## src/rtl/cy_status_pkg.sv

```systemverilog
// Shared constants and helpers for the sticky status register.
package cy_status_pkg;

    localparam int STATUS_WIDTH = 8;
    localparam logic [STATUS_WIDTH-1:0] STATUS_RST = 8'h00;

    // Bit i is set when i < num_inputs, so only live status lines are kept.
    function automatic logic [STATUS_WIDTH-1:0] valid_mask(input int num_inputs);
        logic [STATUS_WIDTH-1:0] m;
        m = '0;
        for (int i = 0; i < STATUS_WIDTH; i++) begin
            if (i < num_inputs) begin
                m[i] = 1'b1;
            end
        end
        return m;
    endfunction

endpackage

```

## src/rtl/cy_status_reg_sticky_bit.sv

```systemverilog
// One status bit: edge-detect history flop, sticky/transparent select, and the
// register flop.
module cy_status_bit #(
    parameter bit Sticky  = 1'b0,
    parameter bit EdgeSet = 1'b0,
    parameter bit Live    = 1'b1
) (
    input  logic clock,
    input  logic reset,
    input  logic status_in,
    input  logic clr,
    output logic reg_q,
    output logic reg_next
);

    logic prev_q;
    logic rise;
    logic set;

    // Set dominates clear so an event arriving during a read is never dropped.
    always_comb begin
        rise     = status_in & ~prev_q;
        set      = EdgeSet ? rise : status_in;
        reg_next = 1'b0;
        if (Live) begin
            if (Sticky) begin
                reg_next = (reg_q & ~clr) | set;
            end else begin
                reg_next = status_in;
            end
        end
    end

    always_ff @(posedge clock) begin
        if (reset) begin
            prev_q <= 1'b0;
            reg_q  <= 1'b0;
        end else begin
            prev_q <= status_in;
            reg_q  <= reg_next;
        end
    end

endmodule

```

## src/rtl/cy_status_reg_sticky.sv

```systemverilog
// Hardware-to-CPU status register with sticky/transparent bits, clear-on-read
// and a masked level interrupt. Define CY_STATUS_SYNC_EN to add an input synchronizer.
module cy_status_reg_sticky
    import cy_status_pkg::*;
#(
    parameter int                      NumInputs  = 8,
    parameter logic [STATUS_WIDTH-1:0] StickyMask = 8'h00,
    parameter logic [STATUS_WIDTH-1:0] EdgeMask   = 8'h00,
    parameter logic [STATUS_WIDTH-1:0] IntrMask   = 8'h00
) (
    input  logic                    clock,
    input  logic                    reset,
    input  logic [STATUS_WIDTH-1:0] status_in,
    input  logic                    rd_en,
    output logic [STATUS_WIDTH-1:0] rd_data,
    output logic                    rd_valid,
    output logic                    irq
);

    localparam logic [STATUS_WIDTH-1:0] LIVE = valid_mask(NumInputs);

    logic [STATUS_WIDTH-1:0] status_s;
    logic [STATUS_WIDTH-1:0] reg_q;
    logic [STATUS_WIDTH-1:0] reg_next;

`ifdef CY_STATUS_SYNC_EN
    logic [STATUS_WIDTH-1:0] sync1_q;
    logic [STATUS_WIDTH-1:0] sync2_q;

    always_ff @(posedge clock) begin
        if (reset) begin
            sync1_q <= STATUS_RST;
            sync2_q <= STATUS_RST;
        end else begin
            sync1_q <= status_in;
            sync2_q <= sync1_q;
        end
    end

    assign status_s = sync2_q;
`else
    assign status_s = status_in;
`endif

    for (genvar i = 0; i < STATUS_WIDTH; i++) begin : g_bit
        cy_status_bit #(
            .Sticky  (StickyMask[i]),
            .EdgeSet (EdgeMask[i]),
            .Live    (LIVE[i])
        ) u_bit (
            .clock     (clock),
            .reset     (reset),
            .status_in (status_s[i]),
            .clr       (rd_en),
            .reg_q     (reg_q[i]),
            .reg_next  (reg_next[i])
        );
    end

    // rd_data captures the pre-clear value; irq follows reg_next so it moves with reg_q.
    always_ff @(posedge clock) begin
        if (reset) begin
            rd_data  <= STATUS_RST;
            rd_valid <= 1'b0;
            irq      <= 1'b0;
        end else begin
            rd_valid <= rd_en;
            if (rd_en) begin
                rd_data <= reg_q & LIVE;
            end
            irq <= |(reg_next & IntrMask & LIVE);
        end
    end

endmodule
```

## config.mk

```make
export PLATFORM = ihp-sg13g2
export DESIGN_NAME = cy_status_reg_sticky
export DESIGN_NICKNAME = d
export VERILOG_FILES = /design/src/rtl/cy_status_pkg.sv /design/src/rtl/cy_status_reg_sticky_bit.sv /design/src/rtl/cy_status_reg_sticky.sv
export SDC_FILE = /design/constraint.sdc
export NUM_CORES = 1
export LEC_CHECK = 0
export ABC_AREA = 1
export ABC_CLOCK_PERIOD_IN_PS = 800
export BUFFER_PORTS_ARGS = -buffer_cell sg13g2_buf_1
export CORE_MARGIN = 24
export CORE_UTILIZATION = 36
export DETAILED_ROUTE_END_ITERATION = 16
export PLACE_DENSITY = 0.58
export RECOVER_POWER = 100
export SYNTH_ARGS = -nofsm -noshare
export SYNTH_HDL_FRONTEND = slang
export SYNTH_SLANG_ARGS = --single-unit
```

## constraint.sdc

```tcl
create_clock -name clock -period 0.8 [get_ports clock]
set_clock_uncertainty 0.05 [all_clocks]
set_input_delay 0.16 -clock clock [delete_from_list [all_inputs] [get_ports clock]]
set_output_delay 0.16 -clock clock [all_outputs]
set_load 0.1 [all_outputs]
```

---- After elaboration in Yosys (flattened, before gate mapping) ----
Index checks and enable logic that the tools add are counted.
word-level totals
  flip-flop bits (word level) ............. 17
  output and inout bits ................... 10
  word-level logic and storage cells ...... 10

---- Longest topological paths before layout ----
Gate-level depths: netlist of run 1.
  depth after elaboration ................. 0
  gate-level depth with buffers ........... 4
  mapped depth without buffers ............ 4

---- Modules after synthesis ----
Synthesis of run 1 repeated with hierarchy kept, for this count alone.
unflattened totals
  cell total of the unflattened synthesis .. 104
  area, all modules ....................... 1602.1 µm²
modules (own cells, without submodules)
  module                instances  cells an instance  area an instance (µm²)
  cy_status_reg_sticky  1          64                 948.9
  cy_status_bit         8          5                  81.6

---- Least setup slack after synthesis of run 1 ----
OpenSTA, ideal clock, no wires.
  kind .................................... reg-to-reg
  start point ............................. reg, netlist name rd_data[0]
  end point ............................... reg rd_data[0]
  arrival ................................. 0.667 ns
  required time ........................... 0.631 ns
  slack ................................... -0.036 ns
  stages on the path, launching flop included .. 4
  buffers on the path ..................... 0
  cell sequence ........................... dfrbpq_1 > inv_1 > nand2_2 > nor2b_2
RTL lines
  what                  RTL line                    source
  to (signal assigned)  cy_status_reg_sticky.sv:69  rd_data <= reg_q & LIVE;
  to (decl)             cy_status_reg_sticky.sv:15  output logic [STATUS_WIDTH-1:0] rd_data,

---- Worst setup path after layout of run 1 ----
  start point ............................. reg rd_data[2]
  end point ............................... out rd_data[2]
No word-level cell between the ends.

==> qor.csv, run 1 <==
metric,value,unit
status,"complete, no violations",
Post-CTS Setup Bufs,0,
clock latency on the worst-skew pair,0.19,ns
1st-iter DRT viols,21,
max_slew headroom,0.906,
routed via count,499,
initial antenna violation count,0,
FP Rows,16,
logic gate share of total power,0.157,
arrival time worst endpoint,0.52,ns
Leakage,131,nW
YS warnings,1,
Die Footprint,12400,µm²
PwrDens,960,nW/µm²
switching part of the total power,0.207,
Avg Inst Size Synth,17.9,µm²
Tmin final,0.725,ns
Routed Metal4 length,0,µm
TritonCTS clock tree,done,
Chip Width,111,µm
Routed Metal3 length,922,µm
Startpoint Class,register,
vias in the first global route,527,
HP Class,in -> reg,
placed cell areas,1840,µm²
gpl congestion,0.481,
H-tree depth,2,
PortBufs,19,
CP max-delay cell,dfrbpq_1,
setup tns final,0,ns
CP Cell Sequence,buf_8,
post-layout util,0.497,
core area,3830,µm²
layout cell share with drive strength beyond 1,0.317,
Netlist cell types,14,
ANT cells,0,
Flop pwr share,0.664,
"Hold Vio Cnt, Final",0,
Sink Count,17,
post-synthesis sequential area ratio,0.575,
max incr delay on CP,0.21,ns
Die H,111,µm
area delta synth->final,31.6,%
CTS root buf,buf_2,
Final Cycle Share,0.907,
Simple-Gate Fraction of Synth Area,0.266,
Worst-path clk slew,0.05,ns
Initial Util,0.378,
Mapped Cells,81,
post-synthesis compound-gate area fraction,0,
CP top delay family,flip-flops,
Fmax,1380,MHz
vias per inst,3.96,
Psw,379,µW
Fill cells,244,
unrepaired setup endpoints after global routing,no,
drt wl/cell,17.5,µm
drt first pass iters,2,
"Net count, final",136,
fin area,1910,µm²
largest net degree at the start of global routing,9,
Yosys reg bits,17,
IO Pins,21,
Tot GR Track Use,0.0277,
Crit Path Category,reg -> out,
grt ovf,0,
Max rail drop VDD,5530,µV
clock network fraction of total power,0.179,
worst slew pin tran,0.235,ns
final hold slack,0.0608,ns
dpl hpwl,1700,µm
Max-Cap Viols,0,
max-fanout violation count,0,
post-synthesis mux area share,0,
max-slew violation count,0,
largest fanout on the critical path,2,
first-pass GRT wire length,3430,µm
final setup fails,0,
cell area after synthesis,1450,µm²
Max Buffers Root-to-Sink,2,
largest family of logic cells by synthesized area,simple AND/OR/NAND/NOR gates,
P_int,1.45,mW
# DRC,0,
"Req. time, crit path",0.59,ns
Worst Path Buf+Inv,1,
post-synthesis xor/xnor area fraction,0,
CP Capture Type,output pin,
Metal2 wire length,1280,µm
DRT antenna net count,0,
Tapcells,0,
Tot Pwr,1.83,mW
Post-Route WL,2200,µm
CTS Buf Count,5,
-- layout make-up --
cell class                      count  area [µm²]  share of cell area
Tie cell                           18         131              0.0686
Multi-Input combinational cell     41         385               0.202
Clock inverter                      3        16.3             0.00857
Clock buffer                        5        45.4              0.0238
Timing Repair Buffer               24         345               0.181
Inverter                           18         140              0.0733
Sequential cell                    17         844               0.443
-- power by group through the flow --
stage / combinational [mW] / sequential [mW] / clock (mW)
2_1_floorplan: 0.120 / 1.32 / 0
3_3_place_gp: 0.283 / 1.23 / 0
3_5_place_dp: 0.287 / 1.23 / 0
4_1_cts: 0.288 / 1.22 / 0.344
6_report: 0.287 / 1.21 / 0.328
5_1_grt: 0.306 / 1.21 / 0.390
-- flip-flops by register name, summed over array words and instances (netlist names) --
signal,count
g_bit.u_bit.reg_q,8
rd_data,8
rd_valid,1
-- worst register-to-register path, delay by kind of cell, from the launching register on --
family / cells / stage delay [ns]
flip-flops: 1 / 0.21
buffers and inverters: 1 / 0.05
AND/OR/NAND/NOR: 2 / 0.13
-- cell usage after synthesis --
cell      instances  area [µm²]
tielo             1        7.26
buf_16            1        45.4
nand2_2           8        87.1
tiehi             1        7.26
nor2b_2           8         102
nand2_1          16         116
buf_8             1        23.6
inv_16            1        34.5
inv_1            16        87.1
nor2b_1           8        72.6
buf_1             1        7.26
dfrbpq_1         17         833
nor2_1            1        7.26
inv_8             1        18.1
-- layout by cell type (no fill, tap or decap), drive strengths merged --
| cell type | instances |
|---|---|
| nand2 | 24 |
| dfrbpq | 17 |
| inv | 21 |
| nor2b | 16 |
| tiehi | 17 |
| buf | 29 |
| tielo | 1 |
| nor2 | 1 |
-- per-stage QoR --
stage	std cells	worst slack, ns
after floorplan	97	0.124
after global placement	118	0.0705
after global routing	126	0.0217
final	126	0.0748
after detailed placement	118	0.0414
after CTS	126	0.0380
-- routing by layer --
| layer | share of wire | track usage |
|---|---|---|
| Metal4 | 0 | 0 |
| Metal5 | 0 | 0 |
| Metal3 | 0.42 | 0.0416 |
| Metal2 | 0.58 | 0.0733 |
-- path summary, 6_finish.rpt --
kind                           to  cells past startpoint                  from  slack [ns]
min          g_bit[2].u_bit.reg_q                      2          status_in[2]        0.06
min reg2reg            rd_data[2]                      4  g_bit[2].u_bit.reg_q        0.29
max reg2reg            rd_data[6]                      3            rd_data[6]        0.25
max                    rd_data[2]                      1            rd_data[2]        0.07
-- cells by family after synthesis --
group,Yosys count
buffers and inverters,21
AND/OR/NAND/NOR,41
flip-flops,17
other,2
-- repair_timing --
| item | in CTS | in global routing |
|---|---|---|
| setup endpoints to repair | 0 | 1 |
| hold buffers | 0 | 0 |
| resized for setup | 0 | 1 |
Power figures use the tool's default switching activity.
==> inputs of run 2 (changes only) <==
CORE_AREA = 24 24 87 90   (was unset)
CORE_MARGIN = unset   (was 24)
CORE_UTILIZATION = unset   (was 36)
DIE_AREA = 0 0 111 114   (was unset)
PLACE_DENSITY = 0.59   (was 0.58)
==> run 2 against run 1 <==
Non-clock buffer count decreased by 1. Hold slack worse by 0.00077 ns. Global-route usage is 0.088 points lower. Critical endpoint is now rd_data[4]. Largest power group unchanged. Highest routed layer unchanged.
==> qor.csv, run 2 (synthesis gave the netlist of run 1 again) <==
metric,value,unit,change
fin cells,125,,was 126
"Req. time, crit path",0.59,ns,about the same
gpl congestion,0.483,,was 0.481
setup tns final,0,ns,unchanged
unrepaired setup endpoints after global routing,no,,unchanged
core area,3800,µm²,was 3830 µm²
max_slew headroom,0.894,,was 0.906
routed via count,494,,was 499
Chip Width,111,µm,about the same
CP top delay family,flip-flops,,unchanged
H-tree depth,2,,unchanged
TritonCTS clock tree,done,,unchanged
initial antenna violation count,0,,unchanged
Die H,114,µm,was 111 µm
FP Rows,16,,unchanged
ANT cells,0,,unchanged
CP max-delay cell,dfrbpq_1,,unchanged
Fmax,1360,MHz,was 1380 MHz
most frequent cells in the layout,"inv_1, nand2_1, tiehi",,"was inv_1, tiehi, nand2_1"
Flop pwr share,0.670,,was 0.664
Startpoint Class,register,,unchanged
P_int,1.44,mW,was 1.45 mW
Crit Path Category,reg -> out,,unchanged
Psw,368,µW,was 379 µW
largest net degree at the start of global routing,9,,unchanged
Worst Path Buf+Inv,1,,unchanged
worst slew pin tran,0.267,ns,was 0.235 ns
DRT antenna net count,0,,unchanged
1st-iter DRT viols,20,,was 21
PwrDens,972,nW/µm²,was 960 nW/µm²
Leakage,131,nW,about the same
Sink Count,17,,unchanged
grt ovf,0,,unchanged
Post-Place Cells,117,,was 118
Worst-path clk slew,0.05,ns,about the same
# DRC,0,,unchanged
max incr delay on CP,0.21,ns,about the same
drt first pass iters,2,,unchanged
HP Class,in -> reg,,unchanged
first-pass GRT wire length,3440,µm,was 3430 µm
dpl hpwl,1640,µm,was 1700 µm
Tmin final,0.733,ns,was 0.725 ns
drt wl/cell,15.8,µm,was 17.5 µm
Max-Cap Viols,0,,unchanged
CTS Buf Count,5,,unchanged
logic gate share of total power,0.152,,was 0.157
max-fanout violation count,0,,unchanged
Tapcells,0,,unchanged
"most common cell after layout, fill and taps aside",inv_1,,unchanged
Post-CTS Setup Bufs,0,,unchanged
switching part of the total power,0.203,,was 0.207
vias in the first global route,600,,was 527
"Hold Vio Cnt, Final",0,,unchanged
Die Footprint,12700,µm²,was 12400 µm²
Initial Util,0.381,,was 0.378
CP Capture Type,output pin,,unchanged
CP Cell Sequence,buf_8,,unchanged
max-slew violation count,0,,unchanged
Final Cycle Share,0.916,,was 0.907
Fill cells,243,,was 244
final setup fails,0,,unchanged
clock latency on the worst-skew pair,0.19,ns,about the same
Tot GR Track Use,0.0269,,was 0.0277
status,"complete, no violations",,unchanged
arrival time worst endpoint,0.52,ns,about the same
clock network fraction of total power,0.179,,about the same
vias per inst,3.95,,was 3.96
area delta synth->final,28.6,%,was 31.6%
Max Buffers Root-to-Sink,2,,unchanged
Max rail drop VDD,11000,µV,was 5530 µV
"Net count, final",135,,was 136
Largest regs,"g_bit.u_bit.reg_q x8, rd_data x8, rd_valid x1",,unchanged
layout cell share with drive strength beyond 1,0.264,,was 0.317
CTS root buf,buf_2,,unchanged
Tot Pwr,1.81,mW,was 1.83 mW
largest fanout on the critical path,2,,unchanged
Post-Route WL,1980,µm,was 2200 µm
PortBufs,19,,unchanged
IO Pins,21,,unchanged
run 2: cell types whose count changed in the layout (fill, tap and decap cells not counted), sizes merged:
cell,change
buf,-1
run 2: timing repair:
item,4_1_cts,5_1_grt
endpoints found under the setup margin,0,1
hold buffers,0,0
resized for setup,0,1
run 2: routing by layer:
metal | track usage | wire length, µm | vias up | share of wire
Metal1 | - | - | 306 | -
Metal2 | 0.0625 | 1010 | 188 | 0.51
Metal3 | 0.0469 | 971 | 0 | 0.49
Metal4 | 0 | 0 | 0 | 0
Metal5 | 0 | 0 | - | 0
run 2: power by group through the flow:
| stage | logic [mW] | clock network (mW) | registers (mW) |
|---|---|---|---|
| floorplan | 0.120 | 0 | 1.32 |
| global placement | 0.282 | 0 | 1.23 |
| detailed placement | 0.282 | 0 | 1.23 |
| CTS | 0.282 | 0.342 | 1.22 |
| global route | 0.296 | 0.385 | 1.21 |
| finish | 0.275 | 0.323 | 1.21 |
run 2: area by class of cell:
| class | instances | area, µm² | area share |
|---|---|---|---|
| sequential | 17 | 838 | 0.450 |
| multi-input combinational | 41 | 377 | 0.203 |
| timing repair buffer | 23 | 314 | 0.169 |
| tie | 18 | 131 | 0.0702 |
| inverter | 18 | 140 | 0.0750 |
| clock buffer | 5 | 45.4 | 0.0244 |
| clock inverter | 3 | 16.3 | 0.00877 |
run 2: worst register-to-register path, stage delays in order (launching register included):
cell and delay, ns:
dfrbpq_1 0.21, inv_1 0.04, nand2_1 0.04, nor2b_2 0.09
run 2: final timing paths:
kind                                           start  cells after the start  slack (ns)              endpoint
worst min-delay path                    status_in[5]                      2        0.06  g_bit[5].u_bit.reg_q
worst max register to register            rd_data[4]                      3        0.25            rd_data[4]
worst min register to register  g_bit[2].u_bit.reg_q                      4        0.29            rd_data[2]
worst max-delay path                      rd_data[4]                      1        0.07            rd_data[4]
run 2: through the flow:
| stage | setup slack (ns) | utilization | hold slack, ns | cell area (µm²) |
|---|---|---|---|---|
| 2_1_floorplan | 0.124 | - | 0.199 | 1580 |
| 3_3_place_gp | 0.0546 | 0.480 | 0.259 | 1830 |
| 3_5_place_dp | 0.0496 | 0.480 | 0.258 | 1830 |
| 4_1_cts | 0.0363 | 0.496 | 0.0482 | 1890 |
| 5_1_grt | 0.0215 | 0.490 | 0.0324 | 1860 |
| 6_report | 0.0670 | 0.490 | 0.0600 | 1860 |
==> inputs of run 3 (changes only) <==
CELL_PAD_IN_SITES_DETAIL_PLACEMENT = 0   (was unset)
CELL_PAD_IN_SITES_GLOBAL_PLACEMENT = 2   (was unset)
CORE_AREA = unset   (was 24 24 87 90)
CORE_MARGIN = 24   (was unset)
CORE_UTILIZATION = 34   (was unset)
DIE_AREA = unset   (was 0 0 111 114)
PLACE_DENSITY = 0.78   (was 0.59)
==> run 3 against run 2 <==
Cell count fell by 0.80%. Cell area down 1.9%. Flip-flop and latch count did not move. Largest cell class unchanged.
==> qor.csv, run 3 (synthesis gave the netlist of run 1 again) <==
metric,value,unit,change
CP max-delay cell,dfrbpq_1,,unchanged
H-tree depth,2,,unchanged
Metal2 wire length,1080,µm,was 1010 µm
Fmax,1370,MHz,was 1360 MHz
final hold slack,0.0644,ns,was 0.0600 ns
Sink Count,17,,unchanged
clock latency on the worst-skew pair,0.19,ns,about the same
Post-Route WL,2110,µm,was 1980 µm
P_int,1.44,mW,about the same
1st-iter DRT viols,28,,was 20
Routed Metal3 length,1030,µm,was 971 µm
clock network fraction of total power,0.182,,was 0.179
ANT cells,0,,unchanged
post-layout util,0.466,,was 0.490
logic gate share of total power,0.150,,was 0.152
CTS root buf,buf_2,,unchanged
vias per inst,3.95,,about the same
max incr delay on CP,0.21,ns,about the same
Final Cycle Share,0.910,,was 0.916
Tot Pwr,1.81,mW,about the same
first-pass GRT wire length,3390,µm,was 3440 µm
CTS Buf Count,5,,unchanged
"Hold Vio Cnt, Final",0,,unchanged
largest fanout on the critical path,2,,unchanged
"Req. time, crit path",0.59,ns,about the same
Post-CTS Setup Bufs,0,,unchanged
Crit Path Category,reg -> out,,unchanged
Worst Path Buf+Inv,1,,unchanged
Tapcells,0,,unchanged
vias in the first global route,556,,was 600
dpl hpwl,1640,µm,about the same
Routed Metal4 length,0,µm,unchanged
PwrDens,989,nW/µm²,was 972 nW/µm²
most frequent cells in the layout,"inv_1, nand2_1, tiehi",,unchanged
arrival time worst endpoint,0.52,ns,about the same
final setup fails,0,,unchanged
largest net degree at the start of global routing,9,,unchanged
TritonCTS clock tree,done,,unchanged
Largest regs,"g_bit.u_bit.reg_q x8, rd_data x8, rd_valid x1",,unchanged
status,"complete, no violations",,unchanged
switching part of the total power,0.204,,was 0.203
Tmin final,0.728,ns,was 0.733 ns
unrepaired setup endpoints after global routing,no,,unchanged
worst slew pin tran,0.211,ns,was 0.267 ns
Tot GR Track Use,0.0268,,was 0.0269
drt first pass iters,2,,unchanged
routed via count,490,,was 494
initial antenna violation count,0,,unchanged
Psw,369,µW,was 368 µW
DRT antenna net count,0,,unchanged
gpl congestion,0.500,,was 0.483
hold buffers post-CTS,0,,unchanged
Initial Util,0.369,,was 0.381
grt ovf,0,,unchanged
Die Footprint,12800,µm²,was 12700 µm²
Max rail drop VDD,8020,µV,was 11000 µV
area delta synth->final,26.2,%,was 28.6%
IO Pins,21,,unchanged
max_slew headroom,0.916,,was 0.894
Chip Width,113,µm,was 111 µm
Max-Cap Viols,0,,unchanged
layout cell share with drive strength beyond 1,0.226,,was 0.264
CP top delay family,flip-flops,,unchanged
Worst-path clk slew,0.06,ns,was 0.05 ns
core area,3920,µm²,was 3800 µm²
drt wl/cell,17.0,µm,was 15.8 µm
Post-CTS Resized,0,,unchanged
Die H,113,µm,was 114 µm
"Net count, final",134,,was 135
CP Cell Sequence,buf_8,,unchanged
max-slew violation count,0,,unchanged
Max Buffers Root-to-Sink,2,,unchanged
HP Class,in -> reg,,unchanged
FP Rows,16,,unchanged
max-fanout violation count,0,,unchanged
# DRC,0,,unchanged
Flop pwr share,0.669,,was 0.670
CP Capture Type,output pin,,unchanged
Leakage,138,nW,was 131 nW
PortBufs,19,,unchanged
Startpoint Class,register,,unchanged
-- run 3: final timing paths --
path	start	endpoint	slack, ns	depth (start not counted)
min reg2reg	g_bit[1].u_bit.reg_q	rd_data[1]	0.28	4
max reg2reg	rd_data[6]	rd_data[6]	0.25	3
max	rd_data[4]	rd_data[4]	0.07	1
min	status_in[2]	g_bit[2].u_bit.reg_q	0.06	2
-- run 3: cell type report --
| class | count | area, µm² |
|---|---|---|
| clock buffer | 5 | 45.4 |
| clock inverter | 3 | 16.3 |
| fill | 255 | 2090 |
| inverter | 18 | 111 |
| multi-input combinational | 41 | 367 |
| sequential | 17 | 835 |
| tie | 18 | 131 |
| timing repair buffer | 22 | 323 |
-- run 3: power groups by stage --
stage / Clock (mW) / Sequential, mW / Combinational (mW)
final: 0.328 / 1.21 / 0.270
after global routing: 0.380 / 1.21 / 0.292
after floorplan: 0 / 1.32 / 0.120
after global placement: 0 / 1.23 / 0.284
after detailed placement: 0 / 1.23 / 0.285
after CTS: 0.342 / 1.22 / 0.286
-- run 3: routing by layer --
metal | up-vias | global-route usage | share of wire
Metal1 | 304 | - | -
Metal2 | 186 | 0.0664 | 0.51
Metal3 | 0 | 0.0433 | 0.49
Metal4 | 0 | 0 | 0
Metal5 | - | 0 | 0
-- run 3: per-stage QoR --
step           area (µm²)  setup WS [ns]  std cells  setup TNS (ns)
2_1_floorplan        1580          0.124         97               0
3_3_place_gp         1830       -0.00234        116        -0.00429
3_5_place_dp         1830       -0.00825        116        -0.00940
4_1_cts              1890         0.0631        124               0
5_1_grt              1830         0.0178        124               0
6_report             1830         0.0720        124               0
